==> src/rtl/latch_ser_pkg.sv <==
// Shared types and limits for the latch-bank word serializer.
package latch_ser_pkg;

   typedef enum logic [1:0] {
      IDLE  = 2'd0,
      SHIFT = 2'd1,
      DONE  = 2'd2
   } ser_state_t;

   localparam int LATCH_SER_MAX_WIDTH = 32;

endpackage

==> src/rtl/ser_bit_counter.sv <==
// Bit counter for the serializer: clear, count-enable and terminal-count flag.
module ser_bit_counter
   import latch_ser_pkg::*;
#(
   parameter int CNT_W    = 4,
   parameter int LAST_CNT = 7
) (
   input  logic             clk,
   input  logic             r,
   input  logic             clr,
   input  logic             en,
   output logic [CNT_W-1:0] cnt,
   output logic             last
);

   logic [CNT_W-1:0] cnt_q;
   logic [CNT_W-1:0] cnt_d;

   always_comb begin
      cnt_d = cnt_q;
      if (clr) begin
         cnt_d = '0;
      end else if (en) begin
         cnt_d = cnt_q + 1'b1;
      end
   end

   always_ff @(posedge clk) begin
      if (r) begin
         cnt_q <= '0;
      end else begin
         cnt_q <= cnt_d;
      end
   end

   assign cnt  = cnt_q;
   assign last = (cnt_q == CNT_W'(LAST_CNT));

endmodule

==> src/rtl/latch_word_serializer.sv <==
// Captures a latch-bank word on start and shifts it out LSB first over valid/ready.
// Define LATCH_SER_PARITY_EN to append an even-parity bit after the data bits.
module latch_word_serializer
   import latch_ser_pkg::*;
#(
   parameter int WIDTH = 8
) (
   input  logic             clk,
   input  logic             r,
   input  logic             start,
   input  logic [WIDTH-1:0] par_in,
   output logic             ser_out,
   output logic             ser_valid,
   input  logic             ser_ready,
   output logic             busy,
   output logic             done
);

`ifdef LATCH_SER_PARITY_EN
   localparam int NBITS = WIDTH + 1;
`else
   localparam int NBITS = WIDTH;
`endif
   localparam int CNT_W = $clog2(WIDTH + 2);

   if (WIDTH < 2 || WIDTH > LATCH_SER_MAX_WIDTH) begin : g_bad_width
      $error("latch_word_serializer: WIDTH out of range");
   end

   ser_state_t       state_q, state_d;
   logic [WIDTH-1:0] shreg_q, shreg_d;
   logic [CNT_W-1:0] cnt;
   logic             cnt_clr;
   logic             cnt_en;
   logic             last;
   logic             tx_bit;
   logic             par_bit;
   logic             accept_start;

   assign accept_start = (state_q == IDLE) && start;

   always_comb begin
      state_d = state_q;
      shreg_d = shreg_q;
      cnt_clr = 1'b0;
      cnt_en  = 1'b0;
      case (state_q)
         IDLE: begin
            if (start) begin
               state_d = SHIFT;
               shreg_d = par_in;
               cnt_clr = 1'b1;
            end
         end
         SHIFT: begin
            if (ser_ready) begin
               shreg_d = shreg_q >> 1;
               cnt_en  = 1'b1;
               if (last) begin
                  state_d = DONE;
               end
            end
         end
         DONE:    state_d = IDLE;
         default: state_d = IDLE;
      endcase
   end

   always_ff @(posedge clk) begin
      if (r) begin
         state_q <= IDLE;
         shreg_q <= '0;
      end else begin
         state_q <= state_d;
         shreg_q <= shreg_d;
      end
   end

`ifdef LATCH_SER_PARITY_EN
   // Parity is frozen at capture so later par_in changes cannot disturb it.
   logic par_q, par_d;

   always_comb begin
      par_d = par_q;
      if (accept_start) begin
         par_d = ^par_in;
      end
   end

   always_ff @(posedge clk) begin
      if (r) begin
         par_q <= 1'b0;
      end else begin
         par_q <= par_d;
      end
   end

   assign par_bit = par_q;
`else
   assign par_bit = 1'b0;
`endif

   ser_bit_counter #(
      .CNT_W   (CNT_W),
      .LAST_CNT(NBITS - 1)
   ) u_bit_counter (
      .clk (clk),
      .r   (r),
      .clr (cnt_clr),
      .en  (cnt_en),
      .cnt (cnt),
      .last(last)
   );

   // Data bits come from the shift register; once WIDTH bits are out, the parity bit follows.
   assign tx_bit    = (cnt < CNT_W'(WIDTH)) ? shreg_q[0] : par_bit;
   assign ser_valid = (state_q == SHIFT);
   assign ser_out   = ser_valid & tx_bit;
   assign busy      = (state_q != IDLE);
   assign done      = (state_q == DONE);

endmodule
==> config.mk <==
export PLATFORM = asap7
export DESIGN_NAME = latch_word_serializer
export DESIGN_NICKNAME = d
export VERILOG_FILES = /design/src/rtl/latch_ser_pkg.sv /design/src/rtl/ser_bit_counter.sv /design/src/rtl/latch_word_serializer.sv
export SDC_FILE = /design/constraint.sdc
export NUM_CORES = 1
export LEC_CHECK = 0
export BUFFER_PORTS_ARGS = -buffer_cell BUFx2_ASAP7_75t_R
export CAP_MARGIN = 20
export CORE_MARGIN = 1.2
export CORE_UTILIZATION = 53
export CORNER = BC
export CTS_CLUSTER_DIAMETER = 30
export DETAILED_ROUTE_END_ITERATION = 16
export PLACE_DENSITY_LB_ADDON = 0.15
export REMOVE_ABC_BUFFERS = 1
export SLEW_MARGIN = 10
export SYNTH_ARGS = -nofsm -noshare
export SYNTH_HDL_FRONTEND = slang
export SYNTH_HIERARCHICAL = 1
export SYNTH_MINIMUM_KEEP_SIZE = 0
export SYNTH_SLANG_ARGS = --single-unit
==> constraint.sdc <==
# times in ps, capacitances in fF
create_clock -name clk -period 220 [get_ports clk]
set_clock_uncertainty 10 [all_clocks]
set_input_delay 33 -clock clk [delete_from_list [all_inputs] [get_ports clk]]
set_output_delay 33 -clock clk [all_outputs]
set_load 0.5 [all_outputs]
==> impl_metrics.toml, run 1 <==
[timing]
worst_slew_pin_slew_ps = 57.0
layout_worst_path_cycle_share_pct = 89.6
period_needed_ps = 197
fmax_mhz = 5070
setup_viol = 0
hold_violations_final = 0
worst_slack_ps = 22.9
finalMaxSlewViolations = 0
final.setup.tns_ps = 0
final_hold_slack_ps = 4.63
grt_setup_unrepaired = "no"
max_slew_margin_pct = 82.2

[detailed_routing]
drt_wl_total_um = 153
dr.first_iter.drc_count = 8
vias = 696
routed_wire_length_per_instance_um = 1.25
antenna_violating_nets_post_route = 0
detailedRoute.firstPassIterationCount = 3
post-route-drc-count = 0
vias_per_cell = 5.70

[floorplan]
die-area_um2 = 45.5
die_x_um = 6.74
core-area_um2 = 17.3
floorplan.initialDensity_pct = 57.9
placementRows = 15
die-height_um = 6.74
io_pins = 16

[placement]
port_buffers = 15
place_worst_setup_slack_ps = 39.8
detailedPlacementHpwl_um = 121
placedCellCount = 118
dpl-instance-area_um2 = 11.7
gpl.final_weighted_congestion = 0.455

[cts]
post-cts-setup-buffer-count = 0
ctsLongestPathBuffers = 2
tritoncts = "done"
clkSlewWorstSetupHoldPaths_ps = 19
worstSkewPairLatency_ps = 31
cts_max_level = 1
postCtsResizedCells = 0
clockRootBuffer = "BUFx2_ASAP7_75t_R"
cts_buffers = 3
ctsHoldBuffers = 0
tritoncts_num_sinks = 14

[worst_setup_path]
worstReg2RegEnd = "u_bit_counter/cnt[3]"
cp_data_arrival_time_ps = 154
crit_path_end_kind = "output pin"
worst-r2r-setup-slack_ps = 42
critical_path_peak_fanout = 6
r2r_start = "state_q[0]"
timing_worst_setup_path_type = "reg -> out"
timing.critical_path.from = "state_q[1]"
cp-endpoint = "ser_out"
crit_required_ps = 177
critPathLaunchType = "flip-flop"
r2r.worst_path.cells = 5

[layout]
fillers = 101
drive_above_1_share_pct = 42.4
finish.utilization_pct = 69.9
final_net_count = 105
syn_to_final_growth_pct = 20.7
layout_commonest_cell = "BUFx2_ASAP7_75t_R"
antenna_cells_inserted = 0
final_cells = 122
final_design_area_no_fill_um2 = 12.1
top_library_cells_by_usage_in_the_layout_fill_and_taps_aside = "BUFx2_ASAP7_75t_R (18), DFFHQNx1_ASAP7_75t_R (14), INVx1_ASAP7_75t_R (11)"

[global_route]
grt_busiest_layer = "M2"
use_m3_pct = 8.74
groute.layer.m4.usage_pct = 2.50
m2_grt_util_pct = 9.80
grt_overflow_total = 0
via_count_of_the_first_global_routing_pass = 715
pin_count_of_the_biggest_net_entering_global_routing = 13
grt.total_usage_pct = 4.79
grt_pass1_wl_um = 270

[logic_synthesis]
netlist_instances = 76
distinct_cells_synth = 25
synth_area_per_cell_um2 = 0.132
post_synth_instance_area_um2 = 10.0
synth_warnings = 33
ys_seq_area_share_pct = 40.8
ys_ff_latch = 14

[worst_hold_path]
min-delay-path-class = "in -> reg"

[run_status]
run_status = "finished, final reports clean"

[pwr]
static-leakage-power_nw = 6.40
power.density_cell_area_nw_per_um2 = 16900
design_power_total_mw = 0.204
irDropWorstVdd_uv = 4670

[job]
drv_cap = 0
## cell type report
class | count | area, µm² | share of cell area, %
Clock buffer | 4 | 0.335 | 2.78
Sequential cell | 14 | 4.08 | 33.8
Tap cell | 30 | 0.875 | 7.25
Multi-Input combinational cell | 43 | 4.88 | 40.5
Timing Repair Buffer | 15 | 1.09 | 9.06
Inverter | 16 | 0.802 | 6.64
## registers in the layout (all words and copies together), names as in the netlist
signal and count:
shreg_q 8, u_bit_counter/cnt 4, state_q 2
## power breakdown
| group | leakage [nW] | internal [mW] | switching [mW] | total, mW |
|---|---|---|---|---|
| clock network | 0.217 | 0.0293 | 0.0320 | 0.0613 |
| registers | 2.27 | 0.104 | 0.00591 | 0.110 |
| logic | 3.91 | 0.0162 | 0.0166 | 0.0328 |
| total | 6.40 | 0.149 | 0.0545 | 0.204 |
## synthesized netlist by cell type
cell type             count  area [µm²]
AND5x1_ASAP7_75t_R        2       0.233
OA21x2_ASAP7_75t_R        3       0.306
OR4x1_ASAP7_75t_R         1       0.102
NAND2x2_ASAP7_75t_R       1       0.146
OR3x1_ASAP7_75t_R         1      0.0875
DFFHQNx1_ASAP7_75t_R     14        4.08
AND3x1_ASAP7_75t_R        4       0.350
AND4x1_ASAP7_75t_R        1       0.102
AO32x2_ASAP7_75t_R        1       0.131
NOR2x2_ASAP7_75t_R        1       0.146
NAND2x1_ASAP7_75t_R       1      0.0875
AOI21x1_ASAP7_75t_R       7       0.816
AOI211x1_ASAP7_75t_R      1       0.175
NOR2x1_ASAP7_75t_R        2       0.175
INVx3_ASAP7_75t_R         2       0.146
OR4x2_ASAP7_75t_R         1       0.117
INVx1_ASAP7_75t_R        11       0.481
INVx2_ASAP7_75t_R         3       0.175
AND2x2_ASAP7_75t_R        4       0.350
AO21x1_ASAP7_75t_R        1      0.0875
AO221x1_ASAP7_75t_R       7        1.02
BUFx2_ASAP7_75t_R         2       0.146
BUFx3_ASAP7_75t_R         1      0.0875
AO21x2_ASAP7_75t_R        3       0.306
AND2x4_ASAP7_75t_R        1       0.146
## how the worst min path moves through the flow
stage / from / end / slack [ps] / cells after the start
after floorplan: ser_ready / state_q[1] / 23 / 1
after global routing: ser_ready / state_q[1] / 4 / 2
final: ser_ready / state_q[1] / 5 / 2
after CTS: ser_ready / state_q[1] / 4 / 2
after global placement: shreg_q[2] / shreg_q[2] / 25 / 1
after detailed placement: shreg_q[2] / shreg_q[2] / 26 / 1
## layer usage
| layer | routed length, µm | vias up |
|---|---|---|
| M4 | 12 | 11 |
| M6 | 0 | 0 |
| M3 | 70 | 26 |
| M7 | 0 | - |
| M1 | - | 297 |
| M5 | 11 | 0 |
| M2 | 58 | 362 |
## cell families after synthesis
family | share of synthesized area (%)
flip-flops | 40.8
buffers and inverters | 10.3
AND/OR/NAND/NOR | 20.4
AO/OA/AOI/OAI | 28.4
## critical path, stage by stage, from the launching register on
cell	delay [ps]
DFFHQNx1_ASAP7_75t_R	56
INVx1_ASAP7_75t_R	17
OR4x2_ASAP7_75t_R	31
INVx1_ASAP7_75t_R	6
BUFx2_ASAP7_75t_R	12
No activity file was read; power rests on OpenSTA's default activity.
==> run 2: changes to the inputs <==
Settings changed: CTS_CLUSTER_SIZE set to 14.
Clock period 220 ps to 210 ps, I/O delays scaled along.
==> impl_metrics.toml, run 2 (same netlist as run 1, synthesis figures left out) <==
[detailed_routing]
routed_wire_length_per_instance_um = 1.30
vias_per_cell = 5.87
post-route-drc-count = 0
antenna_violating_nets_post_route = 0
detailedRoute.firstPassIterationCount = 2
drt_wl_total_um = 160
dr.first_iter.drc_count = 9
vias = 722

[worst_setup_path]
timing_worst_setup_path_type = "reg -> out"
critical-path-top-delay-family = "flip-flops"
cp_data_arrival_time_ps = 156
worst-r2r-setup-slack_ps = 31
critical_path.n_buffers_inverters = 3
crit_required_ps = 169
crit_path_end_kind = "output pin"
r2r.worst_path.cells = 5
timing.critical_path.from = "state_q[1]"
cp.depth = 4
r2r_start = "state_q[0]"
crit_top_cell = "INVx1_ASAP7_75t_R"
worst_path_max_delay_cell = "DFFHQNx1_ASAP7_75t_R"
critical-path-max-stage-delay_ps = 57
cp-endpoint = "ser_out"
critical_path_peak_fanout = 6
cp_cell_sequence = "INVx1, OR4x2, INVx1, BUFx2"
critPathLaunchType = "flip-flop"
worstReg2RegEnd = "u_bit_counter/cnt[2]"

[layout]
finish.utilization_pct = 70.4
flip_flop_count_of_the_largest_register_after_layout = 8
antenna_cells_inserted = 0
layout_commonest_cell = "BUFx2_ASAP7_75t_R"
syn_to_final_growth_pct = 21.6
top_library_cells_by_usage_in_the_layout_fill_and_taps_aside = "BUFx2_ASAP7_75t_R (18), DFFHQNx1_ASAP7_75t_R (14), INVx1_ASAP7_75t_R (11)"
fillers = 101
final_net_count = 106
regMostFlops = "shreg_q"
final_cells = 123
drive_above_1_share_pct = 43.0

[floorplan]
die_x_um = 6.74
core-area_um2 = 17.3
floorplan.initialDensity_pct = 57.9
io_pins = 16
placementRows = 15
die-height_um = 6.74
die-area_um2 = 45.5

[cts]
ctsLongestPathBuffers = 2
clkSlewWorstSetupHoldPaths_ps = 19
cts_max_level = 1
postCtsResizedCells = 0
ctsHoldBuffers = 0
cts_buffers = 3
tritoncts = "done"
clockRootBuffer = "BUFx2_ASAP7_75t_R"
worstSkewPairLatency_ps = 31
post-cts-setup-buffer-count = 0
tritoncts_num_sinks = 14

[timing]
max_slew_margin_pct = 81.7
worst_slack_ps = 12.6
final.setup.tns_ps = 0
setup_viol = 0
fmax_mhz = 5070
worst_slew_pin_slew_ps = 58.6
hold_violations_final = 0
layout_worst_path_cycle_share_pct = 94.0
grt_setup_unrepaired = "no"
finalMaxSlewViolations = 0
period_needed_ps = 197

[pwr]
irDropWorstVdd_uv = 4770
static-leakage-power_nw = 6.47
power.density_cell_area_nw_per_um2 = 17700

[placement]
detailedPlacementHpwl_um = 127
gpl.final_weighted_congestion = 0.457
place_worst_setup_slack_ps = 30.4
placedCellCount = 119
port_buffers = 15

[global_route]
pin_count_of_the_biggest_net_entering_global_routing = 13
grt.total_usage_pct = 4.91
grt_overflow_total = 0
grt_pass1_wl_um = 278
via_count_of_the_first_global_routing_pass = 705

[run_status]
run_status = "finished, final reports clean"

[job]
drv_cap = 0

[worst_hold_path]
min-delay-path-class = "in -> reg"
[run 2: cell count changes in the layout (fill, tap and decap cells not counted), sizes merged]
cell,before,now
BUF,19,20
[run 2: final cells by class]
| type | count | area (µm²) | share of cell area (%) |
|---|---|---|---|
| multi-input cells | 43 | 4.88 | 40.2 |
| flip-flops and latches | 14 | 4.08 | 33.6 |
| repair buffers | 16 | 1.18 | 9.71 |
| well taps | 30 | 0.875 | 7.19 |
| inverters | 16 | 0.802 | 6.59 |
| clock buffers | 4 | 0.335 | 2.76 |
[run 2: metal layers]
layer	vias up	global-route usage [%]	wire, µm
M6	0	0	0
M1	299	-	-
M5	0	2.27	9
M3	49	9.10	74
M7	-	0	0
M4	15	2.59	18
M2	359	10.2	59
[run 2: worst min path at each step]
stage | startpoint | to | slack (ps) | depth (start not counted)
2_1_floorplan | ser_ready | state_q[1] | 21 | 1
3_3_place_gp | shreg_q[2] | shreg_q[2] | 25 | 1
3_5_place_dp | shreg_q[6] | shreg_q[6] | 26 | 1
4_1_cts | ser_ready | state_q[1] | 2 | 2
5_1_grt | ser_ready | state_q[1] | 2 | 2
6_report | ser_ready | state_q[1] | 2 | 2
[run 2: worst register-to-register path: stages (launching register included)]
cell	delay (ps)
DFFHQNx1_ASAP7_75t_R	57
INVx2_ASAP7_75t_R	13
AND3x1_ASAP7_75t_R	40
INVx2_ASAP7_75t_R	15
OR3x1_ASAP7_75t_R	25
AO21x2_ASAP7_75t_R	19
[run 2: power by group]
part / leakage [nW] / internal, mW / switching (mW)
Clock: 0.217 / 0.0307 / 0.0339
Sequential: 2.27 / 0.109 / 0.00614
Combinational: 3.98 / 0.0177 / 0.0179
[run 2: per-stage QoR]
step           instance area [µm²]  power (mW)  hold slack (ps)
2_1_floorplan                 9.77       0.143             21.0
3_3_place_gp                  11.8       0.154             25.3
3_5_place_dp                  11.8       0.154             25.7
4_1_cts                       12.2       0.216             1.86
5_1_grt                       12.2       0.221             1.84
6_report                      12.2       0.215             2.07
==> run 3: changes to the inputs <==
Settings changed: SYNTH_HIERARCHICAL 1 to unset, SYNTH_MINIMUM_KEEP_SIZE 0 to unset.
==> impl_metrics.toml, run 3 <==
[logic_synthesis]
synthDominantAreaCellType = "DFFHQNx1_ASAP7_75t_R"
leading_post_synthesis_cells_by_cell_area = "DFFHQNx1_ASAP7_75t_R (42%), AO221x1_ASAP7_75t_R (10%), AOI21x1_ASAP7_75t_R (8.3%)"
yosysTopAreaCellShare_pct = 41.7
distinct_cells_synth = 21
ys_seq_area_share_pct = 41.7
yosys.cell_count.top_type = "INVx1_ASAP7_75t_R"
post_synth_instance_area_um2 = 9.78
synth_warnings = 1
netlist_instances = 73
ys_ff_latch = 14
synth_area_per_cell_um2 = 0.134
synth.top_cells.by_count = "INVx1_ASAP7_75t_R (15), DFFHQNx1_ASAP7_75t_R (14), AO221x1_ASAP7_75t_R (7), AOI21x1_ASAP7_75t_R (7), NOR2x1_ASAP7_75t_R (4)"
synth_flop_cell = "DFFHQNx1_ASAP7_75t_R"
async_flop_share_pct = 0

[timing]
hold_violations_final = 0
fmax_mhz = 4910
final_hold_slack_ps = 6.13
final.setup.tns_ps = 0
layout_worst_path_cycle_share_pct = 97.1
max_slew_margin_pct = 81.3
period_needed_ps = 204
setup_viol = 0
worst_slew_pin_slew_ps = 59.7
grt_setup_unrepaired = "no"
finalMaxSlewViolations = 0

[worst_hold_path]
hold_path.startpoint = "par_in[7]"
holdPathEnd = "shreg_q[7]"
min-delay-path-class = "in -> reg"
hold-path-cell-count = 2

[worst_setup_path]
r2r.worst_path.cells = 4
crit_required_ps = 169
r2r_start = "state_q[0]"
cp_cell_sequence = "INVx1, AND2x2, AND3x1, BUFx2"
critical-path-max-stage-delay_ps = 58
cp_data_arrival_time_ps = 162
timing.critical_path.from = "state_q[0]"
crit_path_end_kind = "output pin"
critPathLaunchType = "flip-flop"
worst-r2r-setup-slack_ps = 40
worst_path_max_delay_cell = "DFFHQNx1_ASAP7_75t_R"
timing_worst_setup_path_type = "reg -> out"
critical_path_peak_fanout = 8
worstReg2RegEnd = "shreg_q[7]"

[global_route]
use_m3_pct = 8.21
grt_pass1_wl_um = 262
pin_count_of_the_biggest_net_entering_global_routing = 11
m2_grt_util_pct = 10.4
groute.layer.m4.usage_pct = 2.13
via_count_of_the_first_global_routing_pass = 672
grt_overflow_total = 0
grt_busiest_layer = "M2"
grt.total_usage_pct = 4.71

[job]
drv_cap = 0

[layout]
drive_above_1_share_pct = 37.1
regMostFlops = "shreg_q"
syn_to_final_growth_pct = 19.8
top_library_cells_by_usage_in_the_layout_fill_and_taps_aside = "BUFx2_ASAP7_75t_R (18), INVx1_ASAP7_75t_R (15), DFFHQNx1_ASAP7_75t_R (14)"
final_net_count = 102
layout_commonest_cell = "BUFx2_ASAP7_75t_R"
flip_flop_count_of_the_largest_register_after_layout = 8
fillers = 88
antenna_cells_inserted = 0
ff_latch_area_um2 = 4.08
multi_input_comb_area_um2 = 4.68

[pwr]
power.density_cell_area_nw_per_um2 = 18100
irDropWorstVdd_uv = 3970
static-leakage-power_nw = 6.06
design_power_total_mw = 0.212

[cts]
post-cts-setup-buffer-count = 0
clkSlewWorstSetupHoldPaths_ps = 20
cts_buffers = 3
cts_max_level = 1
worstSkewPairLatency_ps = 32
postCtsResizedCells = 0
tritoncts_num_sinks = 14
tritoncts = "done"
clockRootBuffer = "BUFx2_ASAP7_75t_R"
ctsLongestPathBuffers = 2
ctsHoldBuffers = 0

[floorplan]
core-area_um2 = 17.1
floorplan.initialDensity_pct = 57.3
die_x_um = 6.70
placementRows = 15
die-height_um = 6.70
io_pins = 16
die-area_um2 = 44.8

[detailed_routing]
post-route-drc-count = 0
routed_wire_length_per_instance_um = 1.35
dr.first_iter.drc_count = 40
detailedRoute.firstPassIterationCount = 2
vias_per_cell = 6.01
antenna_violating_nets_post_route = 0
drt_wl_total_um = 161
vias = 715

[placement]
port_buffers = 15
detailedPlacementHpwl_um = 126
gpl.final_weighted_congestion = 0.484

[run_status]
run_status = "finished, final reports clean"
run 3: changes by cell type after synthesis, moves of 2 or more:
cell                before  now
AND2x2_ASAP7_75t_R       4    2
AND3x2_ASAP7_75t_R       0    2
AND5x1_ASAP7_75t_R       2    0
AO21x2_ASAP7_75t_R       3    1
BUFx6f_ASAP7_75t_R       0    2
INVx1_ASAP7_75t_R       11   15
INVx2_ASAP7_75t_R        3    0
INVx3_ASAP7_75t_R        2    0
NOR2x1_ASAP7_75t_R       2    4
OR5x1_ASAP7_75t_R        0    2
run 3: cell type report:
cell class	count	area share, %
inverters	15	5.60
well taps	30	7.46
flip-flops and latches	14	34.8
clock buffers	4	2.86
repair buffers	15	9.33
multi-input cells	41	39.9
run 3: kinds of logic (layout without fill, tap and decap cells):
| logic type | Yosys count | after routing | share of synthesized area, % |
|---|---|---|---|
| flip-flops | 14 | 14 | 41.7 |
| AO/OA/AOI/OAI | 21 | 21 | 26.4 |
| buffers and inverters | 18 | 34 | 10.4 |
| XOR/XNOR | 1 | 1 | 1.64 |
| AND/OR/NAND/NOR | 19 | 19 | 19.8 |
run 3: worst max-delay path by stage:
stage / cells after the start / slack, ps / end
finish: 4 / 6 / ser_out
global route: 4 / 0.9 / ser_out
CTS: 4 / 7 / ser_out
detailed placement: 4 / 37 / shreg_q[7]
global placement: 4 / 39 / shreg_q[7]
floorplan: 4 / 44 / shreg_q[7]
run 3: metal layers:
metal | wire [µm] | part of all wire, % | vias up
M6 | 0 | 0 | 0
M7 | 0 | 0 | -
M3 | 72 | 45 | 42
M2 | 62 | 39 | 376
M4 | 15 | 9.3 | 14
M5 | 11 | 6.8 | 0
M1 | - | - | 283
run 3: where the power goes:
group	switching [mW]	internal [mW]	leakage (nW)	total [mW]
registers	0.00564	0.108	2.27	0.113
clock network	0.0346	0.0307	0.217	0.0653
logic	0.0161	0.0172	3.57	0.0332
total	0.0562	0.156	6.06	0.212
run 3: critical path, delay by kind of cell (launching register included):
kind,cells,cell delay (ps)
flip-flops,1,58
buffers and inverters,2,36
AND/OR/NAND/NOR,2,36
run 3: stage by stage:
step                      cell area (µm²)  setup slack, ps  utilization, %  std cells
final                                11.7             6.18            68.7        119
after global routing                 11.7            0.912            68.7        119
after CTS                            11.7             6.68            68.7        119
after detailed placement             11.4             36.9            66.8        115
after global placement               11.4             39.2            66.8        115
after floorplan                      9.42             43.9               -         70
